**config.mk**
```make
export PLATFORM = asap7
export DESIGN_NAME = cache_bus_arb
export DESIGN_NICKNAME = d
export VERILOG_FILES = /design/src/rtl/cache_bus_arb_pkg.sv /design/src/rtl/arb_beat_counter.sv /design/src/rtl/cache_bus_arb.sv
export SDC_FILE = /design/constraint.sdc
export NUM_CORES = 1
export LEC_CHECK = 0
export CAP_MARGIN = 20
export CORE_MARGIN = 1.2
export CORE_UTILIZATION = 57
export CORNER = TC
export DETAILED_ROUTE_END_ITERATION = 10
export DONT_BUFFER_PORTS = 1
export HOLD_SLACK_MARGIN = 3.0
export PLACE_DENSITY = 0.78
export REMOVE_ABC_BUFFERS = 1
export SETUP_SLACK_MARGIN = 5.0
export SLEW_MARGIN = 10
export SYNTH_ARGS = -nofsm -noshare
export SYNTH_HDL_FRONTEND = slang
export SYNTH_SLANG_ARGS = --single-unit
```
**constraint.sdc**
```tcl
# times in ps, capacitances in fF
create_clock -name clk -period 218 [get_ports clk]
set_input_delay 0 -clock clk [delete_from_list [all_inputs] [get_ports clk]]
set_output_delay 0 -clock clk [all_outputs]
set_load 10 [all_outputs]
```
**src/rtl/cache_bus_arb_pkg.sv**
```systemverilog
// Shared types and bus request encodings for the I$/D$ burst bus arbiter.
package cache_bus_arb_pkg;

   typedef enum logic [1:0] {
      ARB_IDLE,
      ARB_GNT_I,
      ARB_GNT_D
   } arbstate_t;

   localparam logic [1:0] BUSRW_READ  = 2'b10;
   localparam logic [1:0] BUSRW_WRITE = 2'b01;

endpackage

```
**src/rtl/arb_beat_counter.sv**
```systemverilog
// Beat index within a burst; flags the final beat of the line.
module arb_beat_counter #(
   parameter int unsigned LOGBWPL = 3
) (
   input  logic               clk,
   input  logic               reset,
   input  logic               en,
   input  logic               clr,
   output logic [LOGBWPL-1:0] count,
   output logic               last
);

   logic [LOGBWPL-1:0] countQ;

   always_ff @(posedge clk or negedge reset) begin
      if (!reset) begin
         countQ <= '0;
      end else if (clr) begin
         countQ <= '0;
      end else if (en) begin
         countQ <= countQ + 1'b1;
      end
   end

   assign count = countQ;
   assign last  = &countQ;

endmodule

```
**src/rtl/cache_bus_arb.sv**
```systemverilog
// Arbitrates the shared burst bus between I$ and D$: registered D$-priority grant,
// I$ starvation guard, and a D$ writeback/fetch chain lock.
module cache_bus_arb
   import cache_bus_arb_pkg::*;
#(
   parameter int unsigned PA_BITS      = 56,
   parameter int unsigned LOGBWPL      = 3,
   parameter int unsigned STARVE_LIMIT = 4
) (
   input  logic               clk,
   input  logic               reset,
   input  logic [1:0]         ICacheBusRW,
   input  logic [PA_BITS-1:0] ICacheBusAdr,
   input  logic               ICacheAbort,
   input  logic [1:0]         DCacheBusRW,
   input  logic [PA_BITS-1:0] DCacheBusAdr,
   input  logic               DCacheAbort,
   input  logic               BusBeatDone,
   output logic [1:0]         BusRW,
   output logic [PA_BITS-1:0] BusAdr,
   output logic               GntD,
   output logic               ICacheBusAck,
   output logic               DCacheBusAck,
   output logic [LOGBWPL-1:0] IBeatCount,
   output logic [LOGBWPL-1:0] DBeatCount
);

   localparam int unsigned SW = $clog2(STARVE_LIMIT + 1);
   localparam logic [SW-1:0] StarveMax = SW'(STARVE_LIMIT);

   arbstate_t          stateQ, stateD;
   logic [SW-1:0]      starveQ, starveD;
   logic               chainQ, chainD;
   logic [LOGBWPL-1:0] beatCnt;
   logic               beatLast, beatEn, beatClr;
   logic               reqI, reqD;

   assign reqI = (|ICacheBusRW) & ~ICacheAbort;
   assign reqD = (|DCacheBusRW) & ~DCacheAbort;

   assign beatEn  = BusBeatDone && (stateQ != ARB_IDLE);
   assign beatClr = (stateQ == ARB_IDLE);

   arb_beat_counter #(
      .LOGBWPL(LOGBWPL)
   ) u_beatCounter (
      .clk  (clk),
      .reset(reset),
      .en   (beatEn),
      .clr  (beatClr),
      .count(beatCnt),
      .last (beatLast)
   );

   always_ff @(posedge clk or negedge reset) begin
      if (!reset) begin
         stateQ  <= ARB_IDLE;
         starveQ <= '0;
         chainQ  <= 1'b0;
      end else begin
         stateQ  <= stateD;
         starveQ <= starveD;
         chainQ  <= chainD;
      end
   end

   always_comb begin
      stateD       = stateQ;
      starveD      = starveQ;
      chainD       = chainQ;
      BusRW        = '0;
      BusAdr       = '0;
      GntD         = 1'b0;
      ICacheBusAck = 1'b0;
      DCacheBusAck = 1'b0;
      IBeatCount   = '0;
      DBeatCount   = '0;
      unique case (stateQ)
         ARB_IDLE: begin
            chainD = 1'b0;
            // Chained fetch after a writeback does not count against the I$.
            if (chainQ && reqD) begin
               stateD = ARB_GNT_D;
            end else if (reqI && (starveQ == StarveMax)) begin
               stateD  = ARB_GNT_I;
               starveD = '0;
            end else if (reqD) begin
               stateD = ARB_GNT_D;
               if (reqI) starveD = starveQ + 1'b1;
            end else if (reqI) begin
               stateD  = ARB_GNT_I;
               starveD = '0;
            end
         end
         ARB_GNT_I: begin
            BusRW      = ICacheBusRW;
            BusAdr     = ICacheBusAdr;
            IBeatCount = beatCnt;
            if (BusBeatDone && beatLast) begin
               ICacheBusAck = 1'b1;
               stateD       = ARB_IDLE;
            end else if (ICacheAbort && (beatCnt == '0) && !BusBeatDone) begin
               stateD = ARB_IDLE;
            end
         end
         ARB_GNT_D: begin
            BusRW      = DCacheBusRW;
            BusAdr     = DCacheBusAdr;
            GntD       = 1'b1;
            DBeatCount = beatCnt;
            if (BusBeatDone && beatLast) begin
               DCacheBusAck = 1'b1;
               stateD       = ARB_IDLE;
               chainD       = |(DCacheBusRW & BUSRW_WRITE);
            end else if (DCacheAbort && (beatCnt == '0) && !BusBeatDone) begin
               stateD = ARB_IDLE;
            end
         end
         default: stateD = ARB_IDLE;
      endcase
   end

   assert property (@(posedge clk) disable iff (!reset) ICacheBusRW != 2'b11);
   assert property (@(posedge clk) disable iff (!reset) DCacheBusRW != 2'b11);
   assert property (@(posedge clk) disable iff (!reset) (stateQ == ARB_IDLE) |-> !BusBeatDone);
   assert property (@(posedge clk) disable iff (!reset)
      ((stateQ == ARB_GNT_I) && ((beatCnt != '0) || BusBeatDone)) |-> (ICacheBusRW != 2'b00));
   assert property (@(posedge clk) disable iff (!reset)
      ((stateQ == ARB_GNT_D) && ((beatCnt != '0) || BusBeatDone)) |-> (DCacheBusRW != 2'b00));

endmodule

```
==> results of run 1 <==
[cell usage after synthesis (all sizes together) (2+ instances only)]
master      n  area share [%]
NAND2       6             3.0
OA21        3             1.8
AO22       58              44
AO21        3             1.5
BUF        13             5.7
OR2         2             1.0
AO32        3             2.0
DFFASRHQN   9              20
AND2        3             1.5
AO221       2             1.7
INV        10             2.6
AND5        2             1.3
OR3         2             1.0
NOR2       11             5.8
AND4        3             1.8
AND3        3             1.5
[cell families after synthesis]
group	after synthesis	share of synthesized area, %
AOI/OAI and AO/OA	71	52.8
and+or+nand+nor	35	19.1
buffers and inverters	23	8.26
DFF	9	19.5
other	1	0.250
[through the flow]
| step | setup TNS (ps) | setup slack [ps] | cells |
|---|---|---|---|
| global placement | 0 | 4.90 | 234 |
| floorplan | -4469 | -77.7 | 134 |
| detailed placement | -188 | -11.1 | 234 |
==> flow_summary.ini, run 1 <==
[run_status]
haltStage = 4_1_cts
status = did not finish
firstError = [ERROR DPL-0038] Utilization greater than 100%, impossible to legalize

[clock_network]
post_cts_resized = 51
clock_sink_count = 9
cts-root-buf = BUFx2
cts-htree-levels = 1
postCtsSetupRepairBufs = 5
cts_hold_buf = 17
clockBufferDepth = 2
numCtsBuffers = 3

[yosys]
ys_warn_count = 1
syn_avg_cell_area_um2 = 0.126
syn_inst = 139
ys_types = 26
ys.flop_type = DFFASRHQNx1
syn_area_um2 = 17.5
yosysSeqAreaShare_pct = 19.5
synthArstFlopShare_pct = 100
ys_ff_latch = 9

[placement]
dp_hpwl_um = 791
gp_congestion = 0.625
place_area_um2 = 26.3
numPortBuffers = 0

[die]
die_y_um = 7.94
rows = 19
die_w_um = 7.94
initial_utilization_pct = 62.4
pin_count = 188
==> inputs of run 2 (changes only) <==
--- a/config.mk
+++ b/config.mk
@@ -6,15 +6,13 @@
 export NUM_CORES = 1
 export LEC_CHECK = 0
 export CAP_MARGIN = 20
-export CORE_MARGIN = 1.2
-export CORE_UTILIZATION = 57
+export CORE_AREA = 1.2 1.2 9.3 9.5
 export CORNER = TC
 export DETAILED_ROUTE_END_ITERATION = 10
+export DIE_AREA = 0 0 10.5 10.7
 export DONT_BUFFER_PORTS = 1
-export HOLD_SLACK_MARGIN = 3.0
-export PLACE_DENSITY = 0.78
+export PLACE_DENSITY_LB_ADDON = 0.15
 export REMOVE_ABC_BUFFERS = 1
-export SETUP_SLACK_MARGIN = 5.0
 export SLEW_MARGIN = 10
 export SYNTH_ARGS = -nofsm -noshare
 export SYNTH_HDL_FRONTEND = slang
==> constraint.sdc (replaced) <==
# times in ps, capacitances in fF
create_clock -name clk -period 280 [get_ports clk]
set_input_delay 0 -clock clk [delete_from_list [all_inputs] [get_ports clk]]
set_output_delay 0 -clock clk [all_outputs]
set_load 10 [all_outputs]
==> run 2 against run 1 <==
Synthesized cell count unchanged. The flow now finishes without violations. Synthesized area is the same.
==> flow_summary.ini, run 2 <==
[run_status]
status = finished, final reports clean

[clock_network]
cts-root-buf = BUFx2
clockBufferDepth = 2
numCtsBuffers = 3
clkTransAtPathRegs_ps = 19
clock_sink_count = 9
tritoncts = built
insertion_delay_ps = 39
cts-htree-levels = 1

[setup_path]
cp-start-kind = register
path_common_cell = BUFx6f
critPathMaxStageDelay_ps = 80
path_delay_family = flip-flops
worst-path-buf-inv = 3
worst-path-max-fanout = 44
cp-end-kind = output port
crit_type = register to output port
slowest_stage = DFFASRHQNx1
crit_chain = INVx2 -> AND2x2 -> BUFx6f -> AO22x2 -> BUFx6f
worst_ep_arrival_time_ps = 271
required_ps = 280

[yosys]
syn_avg_cell_area_um2 = 0.126
syn_inst = 139
syn_area_um2 = 17.5
yosysTopAreaCell = AO22x1
synth_commonest_cells = AO22x1 (48), AO22x2 (10), BUFx2 (10), NOR2x1 (10)
ys_warn_count = 1
synth_top_area_share_pct = 36.1
synthArstFlopShare_pct = 100
yosysMostFrequentCell = AO22x1
ys_types = 26
ys_ff_latch = 9
ys.flop_type = DFFASRHQNx1
synth.area.top_cells = AO22x1 (36%), DFFASRHQNx1 (20%), AO22x2 (8.3%)
yosysSeqAreaShare_pct = 19.5

[timing]
max_freq_ghz = 3.68
finClkSkew_ps = 2.56
finalCritPeriodShare_pct = 97.0
min_period_ps = 271
setup_violations = 0
hold_viol = 0
rsz0062_at_grt = false
worst_pin_slew_ps = 64.9
slew-limit-headroom_pct = 79.7
timing.final.max_slew_violations = 0

[routing]
drt-pass1-iter-count = 3
drt_iter0_markers = 17
drc = 0
routed_wl_um = 830
avgViaCountPerCell = 7.35
wire_per_inst_um = 3.10
ant_nets = 0
vias = 1970

[die]
pin_count = 188
initial_utilization_pct = 26.8
die_y_um = 10.7
die_w_um = 10.5
die_area_um2 = 112
core_area_um2 = 65.2
rows = 30

[cells_and_area]
mostFrequentLayoutCell = BUFx6f
fin_nets = 330
area_growth_pct = 63.5
postLayoutCoreUtil_pct = 43.8
fill_cells = 311
drive_gt1_share_pct = 63.5
final_cell_mix = BUFx6f (49), AO22x2 (45), BUFx2 (18)
diodes = 0

[power_and_ir_drop]
ir_worst_vdd_mv = 6.35
power.leakage_uw = 0.0279
cellPowerDensity_nw_per_um2 = 37200
power_uw = 1060

[run]
cap_violations = 0

[global_route]
grt_overflow_total = 0
grt_pass1_vias = 1909
grt_max_degree = 62
grt.total_usage_pct = 7.98
grt_pass1_wl_um = 1110

[placement]
dp_hpwl_um = 703
gp_congestion = 0.598
numPortBuffers = 0

[worst_hold_path]
hold_path.class = input pin to register
## run 2: cell counts after synthesis
No cell type changed its count.
## run 2: worst min-delay path: cells and delay by family
kind	cells	cell delay [ps]
AOI/OAI and AO/OA	1	23
buffers and inverters	2	33
## run 2: cell families (layout without fill, tap and decap cells)
logic type             count (synthesis)  in the layout  synth area share [%]
AOI/OAI and AO/OA                     71             71                  52.8
and+or+nand+nor                       35             35                  19.1
buffers and inverters                 23             84                  8.26
DFF                                    9              9                  19.5
other                                  1              9                 0.250
## run 2: area by class of cell
class,count,area (um2),share of cell area [%]
clock buffer,4,0.292,1.02
tie,9,0.394,1.38
inverter,10,0.481,1.68
multi-input combinational,106,13.1,46.0
tap,60,1.75,6.13
timing repair buffer,70,9.10,31.9
sequential,9,3.41,11.9
## run 2: timing repair
action,4_1_cts,5_1_grt
endpoints found under the hold margin,17,0
hold buffers,14,0
setup endpoints to repair,35,49
pin swaps,0,4
cloned,0,1
setup buffers,1,1
gates resized for setup,0,45
## run 2: per-stage QoR
step                cell area [um2]  std cells  setup TNS (ps)  hold slack [ps]  worst slack (ps)
detailed placement             26.1        247               0            -20.9              40.0
floorplan                      16.8        134            -755            -21.2             -15.7
global placement               26.1        247               0            -21.0              46.0
finish                         28.6        268               0             2.28              8.52
CTS                            27.5        266               0             2.03              1.97
global route                   28.6        268               0            0.561              1.94
## run 2: path summary, 6_finish.rpt
| check | startpoint | end | slack [ps] | depth (start not counted) |
|---|---|---|---|---|
| setup / recovery | stateQ[0] | BusAdr[17] | 9 | 5 |
| hold / removal | BusBeatDone | u_beatCounter.count[0] | 2 | 3 |
| setup reg to reg | stateQ[0] | starveQ[1] | 44 | 5 |
| hold reg to reg | u_beatCounter.count[0] | u_beatCounter.count[1] | 83 | 2 |
| max in group asynchronous | reset | u_beatCounter.count[0] | 259 | 4 |
| min in group asynchronous | reset | starveQ[2] | 4 | 4 |
## run 2: power breakdown
part	internal, uW	switching (uW)
clock	14.4	13.7
sequential	55.2	19.2
combinational	359	600
## run 2: per-layer routing
metal	track usage [%]	vias up	wire [um]
M1	-	684	-
M2	13.5	936	231
M3	14.3	234	322
M4	6.81	116	159
M5	5.01	0	117
M6	0	0	0
M7	0	-	0
No activity file was read; power rests on OpenSTA's default activity.
==> inputs of run 3 (changes only) <==
--- a/config.mk
+++ b/config.mk
@@ -5,6 +5,7 @@
 export SDC_FILE = /design/constraint.sdc
 export NUM_CORES = 1
 export LEC_CHECK = 0
+export ABC_AREA = 1
 export CAP_MARGIN = 20
 export CORE_AREA = 1.2 1.2 9.3 9.5
 export CORNER = TC
==> run 3 against run 2 <==
Routed wire length shrank 7.1%. Global-route usage shrank 0.46 points. Sequential share of layout area grew 0.84 points. Synthesized area increased by 14%. Clock power grew 43%. Clock skew is 0.82 ps higher. Critical path type unchanged. Largest cell class unchanged.
==> flow_summary.ini, run 3 <==
[run_status]
status = finished, final reports clean

[yosys]
synthArstFlopShare_pct = 100
synth.area.top_cells = AO22x1 (24%), DFFASRHQNx1 (17%), AO22x2 (15%)
syn_inst = 161
ys.flop_type = DFFASRHQNx1
yosysSeqAreaShare_pct = 17.2
yosysTopAreaCell = AO22x1
ys_warn_count = 1
ys_ff_latch = 9
ys_types = 21
synth_commonest_cells = AO22x1 (37), AO22x2 (20), NAND2x1 (16), INVx1 (15), NOR2x1 (13)
syn_area_um2 = 19.9
yosysMostFrequentCell = AO22x1
synth_top_area_share_pct = 24.4
syn_avg_cell_area_um2 = 0.123

[timing]
rsz0062_at_grt = false
timing.final.max_slew_violations = 0
setup_violations = 0
finClkSkew_ps = 3.38
slew-limit-headroom_pct = 67.0
setup_ws_ps = 11.3
max_freq_ghz = 3.72
min_period_ps = 269
hold_viol = 0
worst_pin_slew_ps = 106
finalCritPeriodShare_pct = 96.0

[die]
initial_utilization_pct = 30.5
core_area_um2 = 65.2
die_y_um = 10.7
die_area_um2 = 112
die_w_um = 10.5
pin_count = 188
rows = 30

[placement]
post-place-ws_ps = 29.3
gp_congestion = 0.576
placedCellCount = 243
dp_hpwl_um = 677
numPortBuffers = 0

[worst_hold_path]
whs_path_depth = 4
hold_path.class = input pin to register

[routing]
avgViaCountPerCell = 7.25
vias = 1966
drt-pass1-iter-count = 2
ant_nets = 0
drt_iter0_markers = 27
routed_wl_um = 771
drc = 0
wire_per_inst_um = 2.85

[cells_and_area]
fin_nets = 333
area_growth_pct = 34.4
final_cell_mix = AO22x2 (31), AO22x1 (26), BUFx6f (25)
drive_gt1_share_pct = 46.0
diodes = 0
postLayoutCoreUtil_pct = 40.9
final_cells = 271
mostFrequentLayoutCell = AO22x2

[setup_path]
path_delay_family = flip-flops
crit_chain = INVx3 -> NAND2x2 -> INVx6 -> AO22x1 -> BUFx6f
worst-path-buf-inv = 3
slowest_stage = DFFASRHQNx1
required_ps = 280
worst-path-max-fanout = 58
cp-start-kind = register
crit_cells = 5
cp-end-kind = output port
critPathMaxStageDelay_ps = 68
worst_ep_arrival_time_ps = 269
crit_type = register to output port
reg2regPathDepth = 8

[run]
cap_violations = 0

[global_route]
grt_pass1_wl_um = 1060
grt_max_degree = 59
grt_pass1_vias = 1818
grt.total_usage_pct = 7.53
grt_overflow_total = 0

[clock_network]
cts-root-buf = BUFx2
insertion_delay_ps = 40
cts-htree-levels = 1
clkTransAtPathRegs_ps = 18
clock_sink_count = 9
numCtsBuffers = 3
clockBufferDepth = 2
tritoncts = built

[power_and_ir_drop]
power.leakage_uw = 0.0224
ir_worst_vdd_mv = 6.77
cellPowerDensity_nw_per_um2 = 39100
-- run 3: cell count changes after synthesis, sizes merged, moves of 5 or more --
cell / change
AND3: +5
AOI21: +8
INV: +8
NAND2: +12
OAI21: +7
-- run 3: area by class of cell --
cell class                 instances  area, um2
clock buffer                       4      0.423
fill                             317       38.5
inverter                          18      0.904
multi-input combinational        120       14.2
sequential                         9       3.41
tap                               60       1.75
tie                                9      0.394
timing repair buffer              51       5.63
-- run 3: logic make-up (layout without fill, tap and decap cells) --
| logic type | count (synthesis) | in the layout | share of synthesized area [%] |
|---|---|---|---|
| compound gates | 74 | 74 | 49.0 |
| xor+xnor | 1 | 1 | 0.808 |
| buf+inv | 31 | 73 | 12.0 |
| flops | 9 | 9 | 17.2 |
| other cells | 1 | 9 | 0.220 |
| simple gates | 45 | 45 | 20.8 |
-- run 3: final timing paths --
| check | from | endpoint | slack, ps |
|---|---|---|---|
| max | stateQ[0] | BusAdr[14] | 11 |
| min | DCacheBusRW[0] | chainQ | 8 |
| max reg2reg | stateQ[0] | starveQ[2] | 35 |
| min reg2reg | chainQ | chainQ | 70 |
| max in group asynchronous | reset | stateQ[1] | 245 |
| min in group asynchronous | reset | starveQ[2] | 15 |
-- run 3: per-stage QoR --
step / setup TNS [ps] / instance area [um2] / hold WS [ps] / total power [uW]
global route: 0 / 26.7 / 8.92 / 1070
global placement: 0 / 24.3 / -20.9 / 964
finish: 0 / 26.7 / 7.69 / 1040
CTS: 0 / 26.4 / 6.84 / 1040
detailed placement: 0 / 24.3 / -20.9 / 967
floorplan: -2724 / 18.7 / -21.2 / 789
-- run 3: worst min-delay path, delay by kind of cell --
kind / cells / cell delay, ps
compound gates: 1 / 8
buf+inv: 1 / 19
simple gates: 2 / 34
-- run 3: metal layers --
metal | wire length [um] | global-route usage (%) | vias to the layer above
M1 | - | - | 681
M2 | 223 | 13.4 | 948
M3 | 307 | 13.8 | 234
M4 | 140 | 5.45 | 103
M5 | 99 | 4.67 | 0
M6 | 0 | 0 | 0
M7 | 0 | 0 | -
-- run 3: timing repair --
| item | CTS | global route |
|---|---|---|
| pin swaps | 1 | 1 |
| resized for setup | 12 | 1 |
| endpoints found under the setup margin | 41 | 34 |
| setup buffers | 1 | 3 |
| hold buffers | 20 | 0 |
| hold endpoints to repair | 18 | 0 |
-- run 3: power by group --
| group | total (uW) | leakage, uW | switching (uW) | internal, uW |
|---|---|---|---|---|
| registers | 70.7 | 0.00139 | 19.2 | 51.5 |
| clock network | 40.1 | 0.000512 | 14.3 | 25.8 |
| logic | 932 | 0.0205 | 659 | 273 |
==> inputs of run 4 (changes only) <==
--- a/config.mk
+++ b/config.mk
@@ -6,12 +6,12 @@
 export NUM_CORES = 1
 export LEC_CHECK = 0
 export ABC_AREA = 1
+export BUFFER_PORTS_ARGS = -buffer_cell BUFx2_ASAP7_75t_R
 export CAP_MARGIN = 20
-export CORE_AREA = 1.2 1.2 9.3 9.5
+export CORE_AREA = 1 1 9.1 9.3
 export CORNER = TC
 export DETAILED_ROUTE_END_ITERATION = 10
-export DIE_AREA = 0 0 10.5 10.7
-export DONT_BUFFER_PORTS = 1
+export DIE_AREA = 0 0 10.1 10.3
 export PLACE_DENSITY_LB_ADDON = 0.15
 export REMOVE_ABC_BUFFERS = 1
 export SLEW_MARGIN = 10
==> run 4 against run 3 <==
Non-clock buffer count increased by 146. Final cell count increased by 54%. Clock power decreased by 31%. Die area decreased by 7.4%. Critical endpoint is now BusAdr[7].
==> flow_summary.ini, run 4 (synthesized netlist as in run 3, its figures left out) <==
[power_and_ir_drop]
ir_worst_vdd_mv = 6.06
power_switching_uw = 692
cellPowerDensity_nw_per_um2 = 29000
combPwrFrac_pct = 90.3
p_seq_share_pct = 6.9
clkPwrFrac_pct = 2.7
swShare_pct = 67.7
power_uw = 1020
internal-power_uw = 330
power.leakage_uw = 0.0281

[global_route]
top_usage_layer = M2
use_m3_pct = 16.4
grt_max_degree = 59
grtUsagem2_pct = 17.4
grt.total_usage_pct = 9.16
grt_use_m4_pct = 5.65
grt_overflow_total = 0
grt_pass1_wl_um = 1200
grt_pass1_vias = 2263

[setup_path]
required_ps = 280
reg2reg_from = stateQ[0]
r2r_setup_slack_ps = 51
worst-path-max-fanout = 52
crit_type = register to output port
cp-start-kind = register
reg2regPathDepth = 7
worst_ep_arrival_time_ps = 274
cp-end-kind = output port
r2r-end = starveQ[1]

[timing]
hold_viol = 0
rsz0062_at_grt = false
setup_violations = 0
worst_pin_slew_ps = 75.5
min_period_ps = 274
finClkSkew_ps = 2.50
timing.final.max_slew_violations = 0
slew-limit-headroom_pct = 76.4
fin_hold_ws_ps = 1.14
finalSetupTns_ps = 0
max_freq_ghz = 3.65
finalCritPeriodShare_pct = 97.8

[die]
die_y_um = 10.3
die_area_um2 = 104
core_area_um2 = 65.2
pin_count = 188
initial_utilization_pct = 30.5
die_w_um = 10.1
rows = 30

[routing]
routed_wl_um = 838
ant_nets = 0
drc = 0
drt_iter0_markers = 98
wire_per_inst_um = 2.01
vias = 2488
drt-pass1-iter-count = 4
avgViaCountPerCell = 5.97

[cells_and_area]
postLayoutCoreUtil_pct = 54.0
mostFrequentLayoutCell = BUFx2
drive_gt1_share_pct = 65.0
fin_nets = 479
final_cell_mix = BUFx2 (197), AO22x1 (37), AO22x2 (20)
area_growth_pct = 77.3
final_area_um2 = 35.2
diodes = 0

[clock_network]
clockBufferDepth = 2
numCtsBuffers = 3
cts-root-buf = BUFx2
tritoncts = built
clkTransAtPathRegs_ps = 19
cts-htree-levels = 1
clock_sink_count = 9
insertion_delay_ps = 39

[run_status]
status = finished, final reports clean

[worst_hold_path]
whs_path_depth = 3
holdPathEnd = u_beatCounter.count[0]
hold_path.class = input pin to register
hold_start = BusBeatDone

[placement]
gp_congestion = 0.559
numPortBuffers = 187
dp_hpwl_um = 732
place_area_um2 = 34.3

[run]
cap_violations = 0
run 4: cell count changes in the layout (fill, tap and decap cells not counted):
| cell | change |
|---|---|
| BUFx2 | +174 |
| BUFx6f | -25 |
| AO22x1 | +11 |
| AO22x2 | -11 |
| BUFx3 | -3 |
| BUFx10 | -1 |
| BUFx5 | +1 |
run 4: power groups by stage:
stage               Sequential (uW)  Combinational, uW  Clock, uW
CTS                            70.9                922       28.4
detailed placement             71.8                917          0
finish                         70.9                923       27.8
global route                   72.0                949       29.9
floorplan                      71.9                717          0
global placement               71.4                918          0
run 4: stage by stage:
| step | instances | setup slack [ps] |
|---|---|---|
| 2_1_floorplan | 156 | -52.5 |
| 3_3_place_gp | 406 | 41.6 |
| 3_5_place_dp | 406 | 40.7 |
| 4_1_cts | 416 | 0.857 |
| 5_1_grt | 417 | 0.252 |
| 6_report | 417 | 6.19 |
run 4: what timing repair did:
| item | in CTS | in global routing |
|---|---|---|
| hold buffers | 6 | 0 |
| resized for setup | 1 | 4 |
| endpoints found under the hold margin | 11 | 0 |
| setup buffers | 0 | 1 |
| setup endpoints to repair | 57 | 58 |
| pin swaps | 0 | 1 |
run 4: area by class of cell:
class / instances / area (um2)
fillers: 370 / 30.0
repair buffers: 197 / 14.4
multi-input cells: 120 / 14.0
flip-flops and latches: 9 / 3.41
well taps: 60 / 1.75
inverters: 18 / 0.904
tie cells: 9 / 0.394
clock buffers: 4 / 0.292
run 4: how the worst max path moves through the flow:
| stage | start | endpoint | slack, ps | cells after the start |
|---|---|---|---|---|
| floorplan | stateQ[0] | BusAdr[0] | -53 | 3 |
| global placement | stateQ[1] | BusAdr[55] | 42 | 4 |
| detailed placement | stateQ[1] | BusAdr[55] | 41 | 4 |
| CTS | stateQ[1] | BusAdr[55] | 0.9 | 4 |
| global route | stateQ[0] | BusAdr[8] | 0.3 | 5 |
| finish | stateQ[0] | BusAdr[7] | 6 | 5 |
run 4: worst max-delay path, cell delays in order (launching register included):
cell,delay (ps)
DFFASRHQNx1,69
INVx3,19
NOR2x1,15
BUFx5,41
AO22x1,39
BUFx2,36
run 4: per-layer routing:
metal	routed length, um	up-vias
M3	339	238
M1	-	973
M6	0	0
M5	96	0
M7	0	-
M2	246	1172
M4	155	105
